`src/rtl/pattern_deser.sv`:
```
// ---------------------------------------------------------------------------
// pattern_deser
//   Serial-to-parallel front end for the second-"01" pattern detector.
//   Assembles a serial bitstream into WIDTH-bit words, queues completed words
//   in a DEPTH-entry FIFO, and presents the head word on a valid/ready port.
//   A sticky overflow flag and a 16-bit accepted-word counter aid debug.
//
// Parameters
//   WIDTH      word width in bits (>= 2)
//   DEPTH      FIFO entries (power of two, >= 2)
//   MSB_FIRST  1: first received bit lands in data_o[WIDTH-1]
//              0: first received bit lands in data_o[0]
//
// Ports
//   clk_i       clock, rising edge
//   rst_i       asynchronous active-high reset
//   bit_i       serial data bit
//   bit_vld_i   bit_i is sampled on this edge
//   flush_i     discard the partially assembled word (wins over bit_vld_i)
//   data_o      FIFO head word (registered)
//   vld_o       FIFO not empty
//   rdy_i       consumer accepts data_o this cycle
//   ovf_o       sticky: a completed word was dropped on a full FIFO
//   clr_ovf_i   clears ovf_o (a same-cycle overflow wins)
//   word_cnt_o  count of words written into the FIFO, wraps silently
// ---------------------------------------------------------------------------
module pattern_deser #(
   parameter int unsigned WIDTH     = 8,
   parameter int unsigned DEPTH     = 2,
   parameter int unsigned MSB_FIRST = 1
) (
   input  logic             clk_i,
   input  logic             rst_i,
   input  logic             bit_i,
   input  logic             bit_vld_i,
   input  logic             flush_i,
   output logic [WIDTH-1:0] data_o,
   output logic             vld_o,
   input  logic             rdy_i,
   output logic             ovf_o,
   input  logic             clr_ovf_i,
   output logic [15:0]      word_cnt_o
);

   localparam int unsigned AW = $clog2(DEPTH);
   localparam int unsigned BW = $clog2(WIDTH);
   localparam int unsigned CW = AW + 1;

   // ------------------------------------------------------------------
   // Deserializer
   // ------------------------------------------------------------------
   logic [WIDTH-1:0] sr;
   logic [WIDTH-1:0] sr_shift;
   logic [BW-1:0]    bcnt;
   logic             word_done;

   if (MSB_FIRST != 0) begin : g_msb_first
      assign sr_shift = {sr[WIDTH-2:0], bit_i};
   end else begin : g_lsb_first
      assign sr_shift = {bit_i, sr[WIDTH-1:1]};
   end

   assign word_done = bit_vld_i & ~flush_i & (bcnt == BW'(WIDTH - 1));

   always_ff @(posedge clk_i or posedge rst_i) begin
      if (rst_i) begin
         sr   <= '0;
         bcnt <= '0;
      end else if (flush_i) begin
         sr   <= '0;
         bcnt <= '0;
      end else if (bit_vld_i) begin
         sr <= sr_shift;
         if (bcnt == BW'(WIDTH - 1)) begin
            bcnt <= '0;
         end else begin
            bcnt <= bcnt + 1'b1;
         end
      end
   end

   // ------------------------------------------------------------------
   // Output FIFO
   // ------------------------------------------------------------------
   logic [WIDTH-1:0] mem [DEPTH];
   logic [AW-1:0]    wr_ptr;
   logic [AW-1:0]    rd_ptr;
   logic [AW-1:0]    rd_ptr_inc;
   logic [CW-1:0]    count;
   logic [WIDTH-1:0] data_q;
   logic [WIDTH-1:0] data_d;
   logic             full;
   logic             pop;
   logic             push;
   logic             drop;
   logic             ovf_q;
   logic [15:0]      wcnt_q;

   assign full       = (count == CW'(DEPTH));
   assign pop        = vld_o & rdy_i;
   // A pop on a full FIFO frees a slot in the same edge, so the push fits.
   assign push       = word_done & (~full | pop);
   assign drop       = word_done & full & ~pop;
   assign rd_ptr_inc = rd_ptr + 1'b1;

   // data_o is a register holding the head entry. After a pop the next head
   // is either the following stored entry or, when the FIFO would otherwise
   // run dry, the word being pushed on this same edge.
   always_comb begin
      data_d = data_q;
      if (pop) begin
         if (count > CW'(1)) begin
            data_d = mem[rd_ptr_inc];
         end else if (push) begin
            data_d = sr_shift;
         end
      end else if ((count == '0) && push) begin
         data_d = sr_shift;
      end
   end

   always_ff @(posedge clk_i) begin
      if (push) begin
         mem[wr_ptr] <= sr_shift;
      end
   end

   always_ff @(posedge clk_i or posedge rst_i) begin
      if (rst_i) begin
         wr_ptr <= '0;
         rd_ptr <= '0;
         count  <= '0;
         data_q <= '0;
      end else begin
         data_q <= data_d;
         if (push) begin
            wr_ptr <= wr_ptr + 1'b1;
         end
         if (pop) begin
            rd_ptr <= rd_ptr_inc;
         end
         unique case ({push, pop})
            2'b10:   count <= count + 1'b1;
            2'b01:   count <= count - 1'b1;
            default: count <= count;
         endcase
      end
   end

   // ------------------------------------------------------------------
   // Debug: sticky overflow and accepted-word counter
   // ------------------------------------------------------------------
   always_ff @(posedge clk_i or posedge rst_i) begin
      if (rst_i) begin
         ovf_q <= 1'b0;
      end else if (drop) begin
         ovf_q <= 1'b1;
      end else if (clr_ovf_i) begin
         ovf_q <= 1'b0;
      end
   end

   always_ff @(posedge clk_i or posedge rst_i) begin
      if (rst_i) begin
         wcnt_q <= '0;
      end else if (push) begin
         wcnt_q <= wcnt_q + 1'b1;
      end
   end

   assign data_o     = data_q;
   assign vld_o      = (count != '0);
   assign ovf_o      = ovf_q;
   assign word_cnt_o = wcnt_q;

endmodule

```
`config.mk`:
```
export PLATFORM = asap7
export DESIGN_NAME = pattern_deser
export DESIGN_NICKNAME = d
export VERILOG_FILES = /design/src/rtl/pattern_deser.sv
export SDC_FILE = /design/constraint.sdc
export NUM_CORES = 1
export LEC_CHECK = 0
export ABC_AREA = 1
export BUFFER_PORTS_ARGS = -buffer_cell BUFx2_ASAP7_75t_R
export CAP_MARGIN = 15
export CORE_ASPECT_RATIO = 2
export CORE_UTILIZATION = 64
export CORNER = TC
export CTS_CLUSTER_SIZE = 8
export DETAILED_ROUTE_END_ITERATION = 8
export HOLD_SLACK_MARGIN = 2.0
export PLACE_DENSITY_LB_ADDON = 0.25
export SLEW_MARGIN = 15
export SYNTH_ARGS = -nofsm -noshare
export SYNTH_HDL_FRONTEND = slang
export SYNTH_SLANG_ARGS = --single-unit
```
`constraint.sdc`:
```
# times in ps, capacitances in fF
create_clock -name clk_i -period 594 [get_ports clk_i]
set_clock_uncertainty 10 [all_clocks]
set_input_delay 29.7 -clock clk_i [delete_from_list [all_inputs] [get_ports clk_i]]
set_output_delay 29.7 -clock clk_i [all_outputs]
set_load 2 [all_outputs]
```
== After elaboration in Yosys (flattened, before gate mapping) ==
Memory sizes are Yosys's and may differ from the RTL's.
Index checks and enable logic that the tools add are counted.

* Shift-type cells: 0
* Div/mod/pow operators: 0
* Add/subtract/negate cells: 6
* Reductions and logical operators: 8
* $mul: 0
* Magnitude comparators: 1
* Eq/ne operators: 5
* Bitwise gates (word level): 10
* Muxes and demuxes: 14

{| class="wikitable"
|+ Operators with widths
! cell !! number
|-
| $mux W8 || 4
|-
| $add A16 B1 Y16 const B || 1
|-
| $mux W7 || 2
|-
| $reduce_bool A2 Y1 || 5
|-
| $mux W3 || 3
|-
| $and A1 B1 Y1 || 6
|-
| $eq A2 B2 Y1 const B || 2
|-
| $mux W1 || 4
|-
| $pmux W2 S2 || 1
|-
| $add A3 B1 Y3 const B || 1
|-
| $eq A3 B3 Y1 const B || 1
|-
| $ne A3 B1 Y1 const B || 1
|-
| $not A1 Y1 || 3
|-
| $add A1 B1 Y1 const B || 2
|-
| $add A2 B1 Y2 const B || 1
|-
| $eq A2 B1 Y1 const B || 1
|-
| $gt A2 B1 Y1 const B || 1
|-
| $logic_not A2 Y1 || 1
|-
| $reduce_and A2 Y1 || 1
|-
| $sub A2 B1 Y2 const B || 1
|-
| $logic_and A1 B1 Y1 || 1
|-
| $or A1 B1 Y1 || 1
|}

* Register bits after elaboration: 39
* Input port bits: 7
* Latch bits: 0
* ROM bits: 0
* RAM bits: 16
* Memories: 1

{| class="wikitable"
|+ Memory list
! name !! depth !! width !! rd ports !! clocked after Yosys merged registers in !! write ports !! line !! text
|-
| mem || 2 || 8 || 1 || 0 || 1 || 85 || <nowiki>logic [WIDTH-1:0] mem [DEPTH];</nowiki>
|}

== Depth between registers and ports, before layout ==
Gate-level depths: netlist of the first run.

* Depth in word-level cells: 7
* Gate-level depth with buffers: 9
* Gate-level depth less buffers: 8

== Worst setup path before layout of the first run ==
OpenSTA, ideal clock, no wires.

* Path type: register to register
* Start point: register count[1]
* End point: memory mem[0][6]
* Setup slack: 330.3 ps
* Library setup time: 21.3 ps
* Required time: 562.7 ps
* Cell stages (with the launch flop): 8
* Data arrival time: 232.3 ps
* Path buffers: 1
* Path through: DFFASRHQNx1 OR3x2 INVx3 NOR2x2 NAND2x2 BUFx12f NAND2x2 OAI21x1

* Word-level cells in the longest chain between the ends: 6
* Elaborated cells on any way between the ends: 8

{| class="wikitable"
|+ RTL lines
! element !! line !! text
|-
| from (decl) || 89 || <nowiki>logic [CW-1:0] count;</nowiki>
|-
| from (signal assigned) || 143 || <nowiki>2'b10: count <= count + 1'b1;</nowiki>
|-
| from (signal assigned) || 144 || <nowiki>2'b01: count <= count - 1'b1;</nowiki>
|-
| from (signal assigned) || 145 || <nowiki>default: count <= count;</nowiki>
|-
| $reduce_bool A2 Y1 or $eq A2 B2 Y1 (tied branches) || 172, 99 ||
|-
| $and A1 B1 Y1 or $not A1 Y1 (tied branches) || 100, 102 ||
|-
| $or A1 B1 Y1 * || 102 || <nowiki>assign push = word_done & (~full | pop);</nowiki>
|-
| $and A1 B1 Y1 * || 102 ||
|-
| $mux W1 * || 123 || <nowiki>if (push) begin</nowiki>
|-
| $mux W1 (implied by the code) * || 124 || <nowiki>mem[wr_ptr] <= sr_shift;</nowiki>
|-
| to (decl) || 85 ||
|}

Every way passes the cells marked *; elsewhere a longest branch is shown, timed or not.

== Worst setup path after layout of the first run ==
* Start point: register bcnt[0]
* End point: register wcnt_q[4] (netlist: word_cnt_o[4])

* Word-level cells in the longest chain between the ends: 3

{| class="wikitable"
|+ RTL lines
! element !! line !! text
|-
| from (decl) || 54 || <nowiki>logic [BW-1:0] bcnt;</nowiki>
|-
| from (signal assigned) || 77 || <nowiki>bcnt <= bcnt + 1'b1;</nowiki>
|-
| $eq A3 B3 Y1 || 63 || <nowiki>assign word_done = bit_vld_i & ~flush_i & (bcnt == BW'(WIDTH - 1));</nowiki>
|-
| $and A1 B1 Y1 || 63 ||
|-
| $and A1 B1 Y1 || 102 ||
|-
| to (signal assigned) || 167 || <nowiki>wcnt_q <= wcnt_q + 1'b1;</nowiki>
|-
| to (decl) || 97 || <nowiki>logic [15:0] wcnt_q;</nowiki>
|}

No other way between the ends.
A chain may end at the register's enable or synchronous reset.

==> results of run 1 <==
sequential cells by signal, summed over array words and instances, names as in the netlist:
register	cells
wr_ptr	1
mem	16
rd_ptr	1
word_cnt_o	16
count	2
ovf_o	1
data_o	8
sr	7
bcnt	3
power by group through the flow:
stage	Combinational (mW)	Sequential, mW	Clock, mW
after floorplan	0.0881	0.115	0
after global placement	0.0944	0.121	0
after detailed placement	0.0952	0.122	0
after CTS	0.0963	0.118	0.0586
after global routing	0.101	0.119	0.0615
final	0.0955	0.118	0.0576
worst paths after layout:
path / startpoint / endpoint / slack, ps / depth (start not counted)
worst max-delay path: bcnt[0] / word_cnt_o[4] / 274 / 6
worst min-delay path: bit_i / mem[0][0] / 5 / 4
worst max register to register: bcnt[0] / word_cnt_o[4] / 274 / 6
worst min register to register: mem[1][3] / mem[1][3] / 53 / 2
max in group asynchronous: rst_i / word_cnt_o[14] / 527 / 4
min in group asynchronous: rst_i / word_cnt_o[3] / 16 / 4
layout make-up:
cell class | count | share of cell area [%]
tie cells | 39 | 3.38
repair buffers | 39 | 5.66
well taps | 84 | 4.85
flip-flops and latches | 55 | 38.5
multi-input cells | 192 | 40.8
clock buffers | 8 | 1.73
inverters | 57 | 5.05
logic make-up after synthesis:
family	after synthesis	share of synthesized area, %
compound gates	76	19.8
xor+xnor	14	5.16
buf+inv	65	7.93
flops	55	44.7
other cells	1	0.100
simple gates	102	22.3
worst reg2reg max path, stage delays in order (launching register included):
cell                     delay, ps
DFFASRHQNx1_ASAP7_75t_R         81
NOR2x1_ASAP7_75t_R              27
NAND2x1_ASAP7_75t_R             21
NOR2x1_ASAP7_75t_R              26
NAND2x2_ASAP7_75t_R             54
NOR2x1_ASAP7_75t_R              44
XOR2x2_ASAP7_75t_R              41
per-layer routing:
metal | wire [um] | vias up | track usage, % | share of wire (%)
M1 | - | 1092 | - | -
M2 | 205 | 1484 | 14.5 | 30
M3 | 422 | 79 | 21.6 | 62
M4 | 32 | 23 | 2.03 | 4.7
M5 | 24 | 0 | 3.03 | 3.5
M6 | 0 | 0 | 0 | 0
M7 | 0 | - | 0 | 0
per-stage QoR:
stage	instances	hold slack, ps	cell area (um2)
CTS	474	2.49	50.5
global route	474	2.03	50.5
floorplan	351	15.4	45.2
finish	474	4.55	50.5
global placement	460	32.8	49.2
detailed placement	460	32.5	49.2
cells in the final DEF (no fill, tap or decap), types with 2 or more instances in the layout:
master / instances
INVx1_ASAP7_75t_R: 54
NAND2x1_ASAP7_75t_R: 50
DFFASRHQNx1_ASAP7_75t_R: 39
TIEHIx1_ASAP7_75t_R: 39
BUFx2_ASAP7_75t_R: 39
NOR2x1_ASAP7_75t_R: 33
OAI21x1_ASAP7_75t_R: 31
AO21x1_ASAP7_75t_R: 19
DFFHQNx1_ASAP7_75t_R: 16
XOR2x2_ASAP7_75t_R: 14
OA22x2_ASAP7_75t_R: 8
AO22x1_ASAP7_75t_R: 7
AOI21x1_ASAP7_75t_R: 5
NAND2x2_ASAP7_75t_R: 5
BUFx4_ASAP7_75t_R: 5
AND3x1_ASAP7_75t_R: 4
NOR3x1_ASAP7_75t_R: 3
NAND3x1_ASAP7_75t_R: 3
OA21x2_ASAP7_75t_R: 3
INVx2_ASAP7_75t_R: 2
AO32x1_ASAP7_75t_R: 2
AND2x2_ASAP7_75t_R: 2
==> metrics.yaml, run 1 <==
clk-insertion-delay-late_ps: 59
clock_power_share_pct: 21.2
path_clk_slew_ps: 29
internal_power_mw: 0.173
crit_path_max_fanout: 16
filler_cell_count: 369
die-width_um: 7.83
layout.area.seq_um2: 19.4
worstPathArrival_ps: 353
post-route-drc-count: 0
design.die.area_um2: 107
yosysTopAreaCellShare_pct: 33.9
route.detailed.vias_per_inst: 5.65
p_leak_nw: 35.9
final-setup-viol-count: 0
total_power_mw: 0.271
num-nets-final: 396
cts_resized: 0
first_iter_violations: 21
yosysMostFrequentCell: "INVx1_ASAP7_75t_R"
floorplan.rows: 42
worst_path_max_delay_cell: "DFFASRHQNx1_ASAP7_75t_R"
async_flop_share_pct: 70.9
crit_family: "simple AND/OR/NAND/NOR gates"
port-buffer-count: 32
via_count: 2678
critical_path.max_stage_delay_ps: 81
powerDensity_nw_per_um2: 5370
power.net_switching_mw: 0.0982
hold_violations: 0
timing_worst_setup_path_type: "flop to flop"
synth_cells: 313
worst_setup_path_start_kind: "flop"
power_switching_share_pct: 36.2
routedWlPerCell_um: 1.44
htree_levels: 2
core_area_um2: 65.5
period_minus_slack_ps: 320
largest_net_degree_at_the_start_of_global_routing: 40
ordered_list_of_cells_on_the_worst_path: "NOR2x1, NAND2x1, NOR2x1, NAND2x2, NOR2x1, XOR2x2"
synth_largest_area_cell: "DFFASRHQNx1_ASAP7_75t_R"
run_status: "completed"
grt_pass1_vias: 2705
clock.fmax_mhz: 3130
final_max_slew_viols: 0
ys_warn_count: 1
maxCapViolations: 0
final_core_utilization_pct: 77.1
pwr-share-comb_pct: 35.2
final_layout_size_suffix_gt1_share_pct: 21.5
routed_wirelength_um: 683
dp_slack_ps: 283
start_util_pct: 66.5
multi_input_comb_area_um2: 20.6
synth_top_flop_cell: "DFFASRHQNx1_ASAP7_75t_R"
groute.usage.overall_pct: 8.64
vdd_drop_max_uv: 4050
gp_congestion: 0.524
ctsHoldBuffers: 6
clock-sinks: 55
antenna_left: 0
worst_slew_pin_slew_ps: 178
cp.buffers_inverters: 0
post_cts.repair.setup_buffers: 0
maxSlewHeadroom_pct: 44.4
synth_cell_type_count: 28
numCtsBuffers: 5
cts.root.buffer_cell: "BUFx4_ASAP7_75t_R"
fin_crit_sh_pct: 53.8
rsz0062_at_grt: "no"
synth_area_leaders: "DFFASRHQNx1_ASAP7_75t_R 34%, DFFHQNx1_ASAP7_75t_R 11%, NAND2x1_ASAP7_75t_R 10%, OAI21x1_ASAP7_75t_R 8.3%, NOR2x1_ASAP7_75t_R 6.6%"
floorplan.io_pins: 33
tritoncts: "done"
fp.dieH_um: 13.7
dp.final_hpwl_um: 557
worstSetupEndpointType: "flop"
synth.top_cells.by_count: "54 x INVx1_ASAP7_75t_R, 50 x NAND2x1_ASAP7_75t_R, 39 x DFFASRHQNx1_ASAP7_75t_R"
seq_power_share_pct: 43.5
worst_slack_ps: 274
hold_path_class: "input port to flop"
drt-pass1-iter-count: 2
antenna-diode-count: 0
synthToLayoutAreaGrowth_pct: 15.9
register_area_share_after_synthesis_pct: 44.7
syn-cell-area_um2: 43.6
syn_area_per_cell_um2: 0.139
timing.critical_path.required_ps: 627
max_root_sink_buffers: 2
synth_seq_cells: 55
grt_pass1_wl_mm: 1.18
critical-path-top-cell-by-count: "NOR2x1_ASAP7_75t_R"
accumulated_negative_setup_slack_ps: 0
globalRoute.totalOverflow: 0
Note: power is estimated with default switching activity, not from simulation.
==> run 2, diff against run 1 <==
ABC_AREA = 0   (was 1)
CORE_UTILIZATION = 58   (was 64)
clock period = 319 ps   (was 594 ps; I/O delays follow)
==> run 2 against run 1 <==
  * Cell area is 7.3% lower
  * Clock power is 91% higher
  * Global-route usage is 0.71 points lower
  * Clock-buffer cell count stayed put
  * Sequential cell count stayed put
  * Combinational power is 2.6% higher
  * Via count is 9.5% lower
  * Maximum frequency is 4.9% higher
  * Synthesized area is 12% lower
  * Die area is 2.0% lower
  * Worst setup slack worse by 260 ps
  * Critical path type unchanged
  * Largest cell class is now sequential cells
  * Highest routed layer unchanged
==> metrics.yaml, run 2 <==
synth_seq_cells: 55  # unchanged
yosysTopAreaCellShare_pct: 38.4  # +4.5 points
die-width_um: 7.76  # -0.94%
run_status: "completed"
rsz0062_at_grt: "no"
worstPathArrival_ps: 340  # -13 ps
start_util_pct: 59.3  # -7.2 points
syn_area_per_cell_um2: 0.150  # +7.6%
clock-sinks: 55  # unchanged
ordered_list_of_cells_on_the_worst_path: "OR5x1, BUFx6f, OR3x1, AND2x2, AOI21x1"
antenna_left: 0  # unchanged
critical_path.max_stage_delay_ps: 67  # -14 ps
p_leak_nw: 35.2  # -1.7%
cp.buffers_inverters: 1  # +1
dp.cells: 411  # -11%
synth.top_cells.by_count: "39 x DFFASRHQNx1_ASAP7_75t_R, 37 x INVx1_ASAP7_75t_R, 21 x AND2x2_ASAP7_75t_R"
gp_congestion: 0.493  # -6.1%
placedInstanceArea_um2: 45.1  # -8.3%
synth_area_leaders: "DFFASRHQNx1_ASAP7_75t_R 38%, DFFHQNx1_ASAP7_75t_R 12%, XNOR2x2_ASAP7_75t_R 6.3%, OA211x2_ASAP7_75t_R 4.9%, AND2x2_ASAP7_75t_R 4.8%"
final.hold.worst_slack_ps: 1.28  # -3.28 ps
synthToLayoutAreaGrowth_pct: 21.6
port-buffer-count: 32  # unchanged
crit_family: "simple AND/OR/NAND/NOR gates"
core_area_um2: 64.9  # -0.93%
layout.cells.most_common: "BUFx2_ASAP7_75t_R"
largest_net_degree_at_the_start_of_global_routing: 40  # unchanged
cts.root.buffer_cell: "BUFx4_ASAP7_75t_R"
yosysMostFrequentCell: "DFFASRHQNx1_ASAP7_75t_R"
final_max_slew_viols: 0  # unchanged
post-route-drc-count: 0  # unchanged
wl_m4_um: 32  # unchanged
routedWlPerCell_um: 1.43  # -0.58%
grt_pass1_wl_mm: 1.07  # -9.3%
grt_pass1_vias: 2401  # -11%
synth_cell_type_count: 28  # unchanged
fin_crit_sh_pct: 95.6  # +42 points
design.die.area_um2: 105  # -2.0%
dp.final_hpwl_um: 477  # -14%
total_non_filler_cell_area_in_the_finished_layout_um2: 46.8  # -7.3%
worstSetupEndpointType: "flop"
worst_slack_ps: 14.1  # -260 ps
final_cell_mix: "44 x BUFx2_ASAP7_75t_R, 39 x DFFASRHQNx1_ASAP7_75t_R, 39 x TIEHIx1_ASAP7_75t_R"
worst_slew_pin_slew_ps: 116  # -62.0 ps
via_count: 2423  # -9.5%
max_root_sink_buffers: 2  # unchanged
clock.fmax_mhz: 3280  # +4.9%
final_core_utilization_pct: 72.1  # -5.0 points
crit_path_max_fanout: 12  # -4
final_layout_size_suffix_gt1_share_pct: 39.0  # +17 points
synth_largest_area_cell: "DFFASRHQNx1_ASAP7_75t_R"
powerDensity_nw_per_um2: 9020  # +68%
tritoncts: "done"
timing.critical_path.required_ps: 354  # -273 ps
drt-pass1-iter-count: 2  # unchanged
antenna-diode-count: 0  # unchanged
synth_cells: 257  # -18%
floorplan.rows: 42  # unchanged
synth_top_flop_cell: "DFFASRHQNx1_ASAP7_75t_R"
register_area_share_after_synthesis_pct: 50.6  # +5.9 points
post_cts.repair.setup_buffers: 0  # unchanged
maxSlewHeadroom_pct: 63.8  # +19 points
globalRoute.totalOverflow: 0  # unchanged
period_minus_slack_ps: 305  # -14.8 ps
hold_violations: 0  # unchanged
first_iter_violations: 13  # -38%
async_flop_share_pct: 70.9  # unchanged
maxCapViolations: 0  # unchanged
syn-cell-area_um2: 38.5  # -12%
route.detailed.vias_per_inst: 5.63  # -0.26%
clk-insertion-delay-late_ps: 58  # about the same
layout.cells.non_filler: 430  # -9.3%
vdd_drop_max_uv: 8640  # +110%
dp_slack_ps: 15.4  # -267 ps
numCtsBuffers: 5  # unchanged
final-setup-viol-count: 0  # unchanged
htree_levels: 2  # unchanged
floorplan.io_pins: 33  # unchanged
groute.usage.overall_pct: 7.92  # -0.71 points
accumulated_negative_setup_slack_ps: 0  # unchanged
ys_warn_count: 1  # unchanged
worst_path_max_delay_cell: "OR5x1_ASAP7_75t_R"
num-nets-final: 352  # -11%
hold_path_class: "input port to async pin"
routed_wirelength_um: 616  # -9.8%
fp.dieH_um: 13.5  # -1.1%
worst_setup_path_start_kind: "flop"
total_power_mw: 0.422  # +56%
path_clk_slew_ps: 28  # about the same
m2_length_um: 201  # -2.0%
wl_m3_um: 361  # -14%
timing_worst_setup_path_type: "flop to flop"
[run 2: cell types whose count changed after synthesis, moves of 16 or more]
| cell | previous run | this run |
|---|---|---|
| NAND2x1_ASAP7_75t_R | 50 | 19 |
| NOR2x1_ASAP7_75t_R | 33 | 4 |
| OAI21x1_ASAP7_75t_R | 31 | 6 |
| AND2x2_ASAP7_75t_R | 2 | 21 |
| INVx1_ASAP7_75t_R | 54 | 37 |
| OA211x2_ASAP7_75t_R | 0 | 16 |
[run 2: cell families after synthesis]
kind of cell | count (synthesis) | share of synthesized area [%]
flops | 55 | 50.6
other cells | 1 | 0.114
xor+xnor | 19 | 8.04
compound gates | 57 | 16.5
simple gates | 77 | 18.2
buf+inv | 48 | 6.56
[run 2: worst paths after layout]
kind / end / from / slack (ps) / cells after the start
setup / recovery: mem[1][6] / bcnt[2] / 14 / 5
hold / removal: word_cnt_o[13] / rst_i / 1 / 4
setup reg to reg: mem[1][6] / bcnt[2] / 14 / 5
hold reg to reg: mem[0][6] / mem[0][6] / 42 / 1
max in group asynchronous: rd_ptr / rst_i / 266 / 4
min in group clk_i: bcnt[1] / flush_i / 4 / 4
[run 2: metal layers]
layer,vias to the layer above,track usage [%],share of wire [%]
M1,966,-,-
M2,1377,14.9,33
M3,59,18.5,59
M4,21,2.10,5.2
M5,0,2.74,3.4
M6,0,0,0
M7,-,0,0
[run 2: worst register-to-register path, stage by stage (launching register included)]
cell	delay, ps
DFFASRHQNx1_ASAP7_75t_R	66
OR5x1_ASAP7_75t_R	67
BUFx6f_ASAP7_75t_R	34
OR3x1_ASAP7_75t_R	63
AND2x2_ASAP7_75t_R	41
AOI21x1_ASAP7_75t_R	12
[run 2: final cells by class]
class                           instances  area (um2)
Sequential cell                        55        19.4
Fill cell                             358        18.1
Tap cell                               84        2.45
Clock buffer                            8       0.904
Timing Repair Buffer                   53        4.13
Inverter                               38        1.71
Multi-Input combinational cell        153        16.4
Tie cell                               39        1.71
[run 2: power by group]
| part | switching (mW) | leakage (nW) | internal (mW) | total (mW) |
|---|---|---|---|---|
| clock network | 0.0594 | 1.11 | 0.0504 | 0.110 |
| logic | 0.0507 | 24.0 | 0.0473 | 0.0980 |
| registers | 0.0181 | 10.1 | 0.196 | 0.214 |
| total | 0.128 | 35.2 | 0.294 | 0.422 |
[run 2: timing repair]
item	4_1_cts	5_1_grt
resized for setup	0	0
endpoints found under the hold margin	50	1
setup endpoints to repair	0	0
hold buffers	10	1
==> run 3, diff against run 2 <==
CORE_UTILIZATION = 38   (was 58)
==> run 3 against run 2 <==
  * Sequential cell count unchanged
  * Non-clock buffer count is 2 higher
  * Combinational power shrank 0.4%
  * Highest routed layer unchanged
  * Register-to-register slack gained 8 ps
  * Die area rose by 41%
  * Global-route usage shrank 2.2 points
  * Largest cell class unchanged
  * Worst setup slack better by 7.6 ps
  * Clock-buffer cell count down 2
  * Utilization decreased by 24 points
  * Power down 2.3%
==> metrics.yaml, run 3 (synthesized netlist as in run 2, its figures left out) <==
worstPathArrival_ps: 331  # -9 ps
layout.cells.non_filler: 452  # +5.1%
cts.root.buffer_cell: "BUFx4_ASAP7_75t_R"
wl_m4_um: 41  # +28%
layout.cells.most_common: "BUFx2_ASAP7_75t_R"
accumulated_negative_setup_slack_ps: 0  # unchanged
worst_slew_pin_slew_ps: 123  # +6.61 ps
first_iter_violations: 60  # +47
routedWlPerCell_um: 1.40  # -2.4%
powerDensity_nw_per_um2: 8720  # -3.3%
hold_path_class: "input port to flop"
grt_pass1_wl_mm: 1.06  # -0.47%
antenna-diode-count: 0  # unchanged
final-setup-viol-count: 0  # unchanged
m2_length_um: 209  # +4.0%
globalRoute.totalOverflow: 0  # unchanged
synthToLayoutAreaGrowth_pct: 22.9
dp.cells: 432  # +5.1%
start_util_pct: 38.7  # -21 points
filler_cell_count: 549  # +53%
vdd_drop_max_uv: 2050  # -76%
grt_pass1_vias: 2385  # -0.67%
timing.hold.worst.start: "bit_i"
cts_resized: 0  # unchanged
maxSlewHeadroom_pct: 61.7  # -2.1 points
fp.dieH_um: 16.2  # +20%
timing.critical_path.required_ps: 353  # -2 ps
tritoncts: "done"
groute.usage.overall_pct: 5.71  # -2.2 points
final_layout_size_suffix_gt1_share_pct: 39.4  # +0.35 points
maxCapViolations: 0  # unchanged
capturing_point_of_the_worst_reg2reg_path: "word_cnt_o[13]"
max_root_sink_buffers: 2  # unchanged
total_power_mw: 0.412  # -2.3%
period_minus_slack_ps: 297  # -7.57 ps
numCtsBuffers: 5  # unchanged
rrSetupSlack_ps: 22  # +8 ps
route.detailed.vias_per_inst: 5.32  # -5.6%
floorplan.rows: 52  # +24%
rsz0062_at_grt: "no"
path_clk_slew_ps: 28  # about the same
hold_violations: 0  # unchanged
floorplan.io_pins: 33  # unchanged
die-width_um: 9.11  # +17%
core_area_um2: 99.3  # +53%
drt-pass1-iter-count: 2  # unchanged
clock-sinks: 55  # unchanged
run_status: "completed"
dp.final_hpwl_um: 496  # +4.1%
final_max_slew_viols: 0  # unchanged
port-buffer-count: 32  # unchanged
wl_m3_um: 358  # -0.83%
ctsHoldBuffers: 12  # +2
post_cts.repair.setup_buffers: 0  # unchanged
rr_startpoint: "bcnt[1]"
worst_hold_path.endpoint: "mem[1][0]"
fin_crit_sh_pct: 93.2  # -2.4 points
largest_net_degree_at_the_start_of_global_routing: 40  # unchanged
num-nets-final: 354  # +0.57%
clock.fmax_mhz: 3360  # +2.5%
gp_congestion: 0.503  # +2.0%
cell_depth_of_the_worst_flop_to_flop_path: 4  # -1
worstSetupEndpointType: "flop"
top_signal_layer_used: "M5"
clk-insertion-delay-late_ps: 59  # about the same
final_cell_mix: "44 x BUFx2_ASAP7_75t_R, 39 x DFFASRHQNx1_ASAP7_75t_R, 39 x TIEHIx1_ASAP7_75t_R"
htree_levels: 2  # unchanged
p_leak_nw: 34.8  # -1.2%
timing_worst_setup_path_type: "flop to flop"
design.die.area_um2: 148  # +41%
crit_path_max_fanout: 7  # -5
cell_count_of_the_worst_hold_path: 4
final.hold.worst_slack_ps: 4.77  # +3.49 ps
routed_wirelength_um: 632  # +2.6%
via_count: 2404  # -0.78%
antenna_left: 0  # unchanged
post-route-drc-count: 0  # unchanged
worst_setup_path_start_kind: "flop"
run 3: cell types whose count changed in the layout (fill, tap and decap cells not counted), sizes merged:
| cell | change |
|---|---|
| INV | +2 |
run 3: stage by stage:
stage / worst slack (ps) / instance area [um2] / utilization, %
2_1_floorplan: 11.6 / 40.1 / -
5_1_grt: 13.0 / 47.3 / 47.6
3_5_place_dp: 22.1 / 45.6 / 45.9
4_1_cts: 19.4 / 47.3 / 47.6
3_3_place_gp: 23.2 / 45.6 / 45.9
6_report: 21.6 / 47.3 / 47.6
run 3: worst max-delay path by stage:
stage	startpoint	end	slack [ps]	cells after the start
after floorplan	count[1]	word_cnt_o[11]	12	7
after global placement	bcnt[1]	word_cnt_o[11]	23	4
after detailed placement	bcnt[1]	word_cnt_o[11]	22	4
after CTS	bcnt[1]	word_cnt_o[13]	19	4
after global routing	bcnt[1]	word_cnt_o[13]	13	4
final	bcnt[1]	word_cnt_o[13]	22	4
run 3: final cells by class:
class                      count  area, um2  share of cell area, %
clock buffer                   6      0.627                   1.33
inverter                      38       1.71                   3.61
clock inverter                 2      0.146                  0.308
sequential                    55       19.4                   41.1
tie                           39       1.71                   3.61
timing repair buffer          55       4.17                   8.82
tap                          104       3.03                   6.41
multi-input combinational    153       16.4                   34.8
run 3: power by group:
part	internal (mW)	switching (mW)
clock network	0.0370	0.0633
logic	0.0474	0.0502
registers	0.196	0.0184
total	0.280	0.132
run 3: per-layer routing:
layer,global-route usage (%),vias to the layer above
M1,-,970
M2,10.2,1344
M3,13.2,70
M4,1.74,20
M5,2.24,0
M6,0,0
M7,0,-
run 3: worst max-delay path, stage by stage, from the launching register on:
cell and delay, ps:
DFFASRHQNx1_ASAP7_75t_R 72, OR5x1_ASAP7_75t_R 60, OR5x1_ASAP7_75t_R 72, OR3x1_ASAP7_75t_R 38
XNOR2x2_ASAP7_75t_R 29
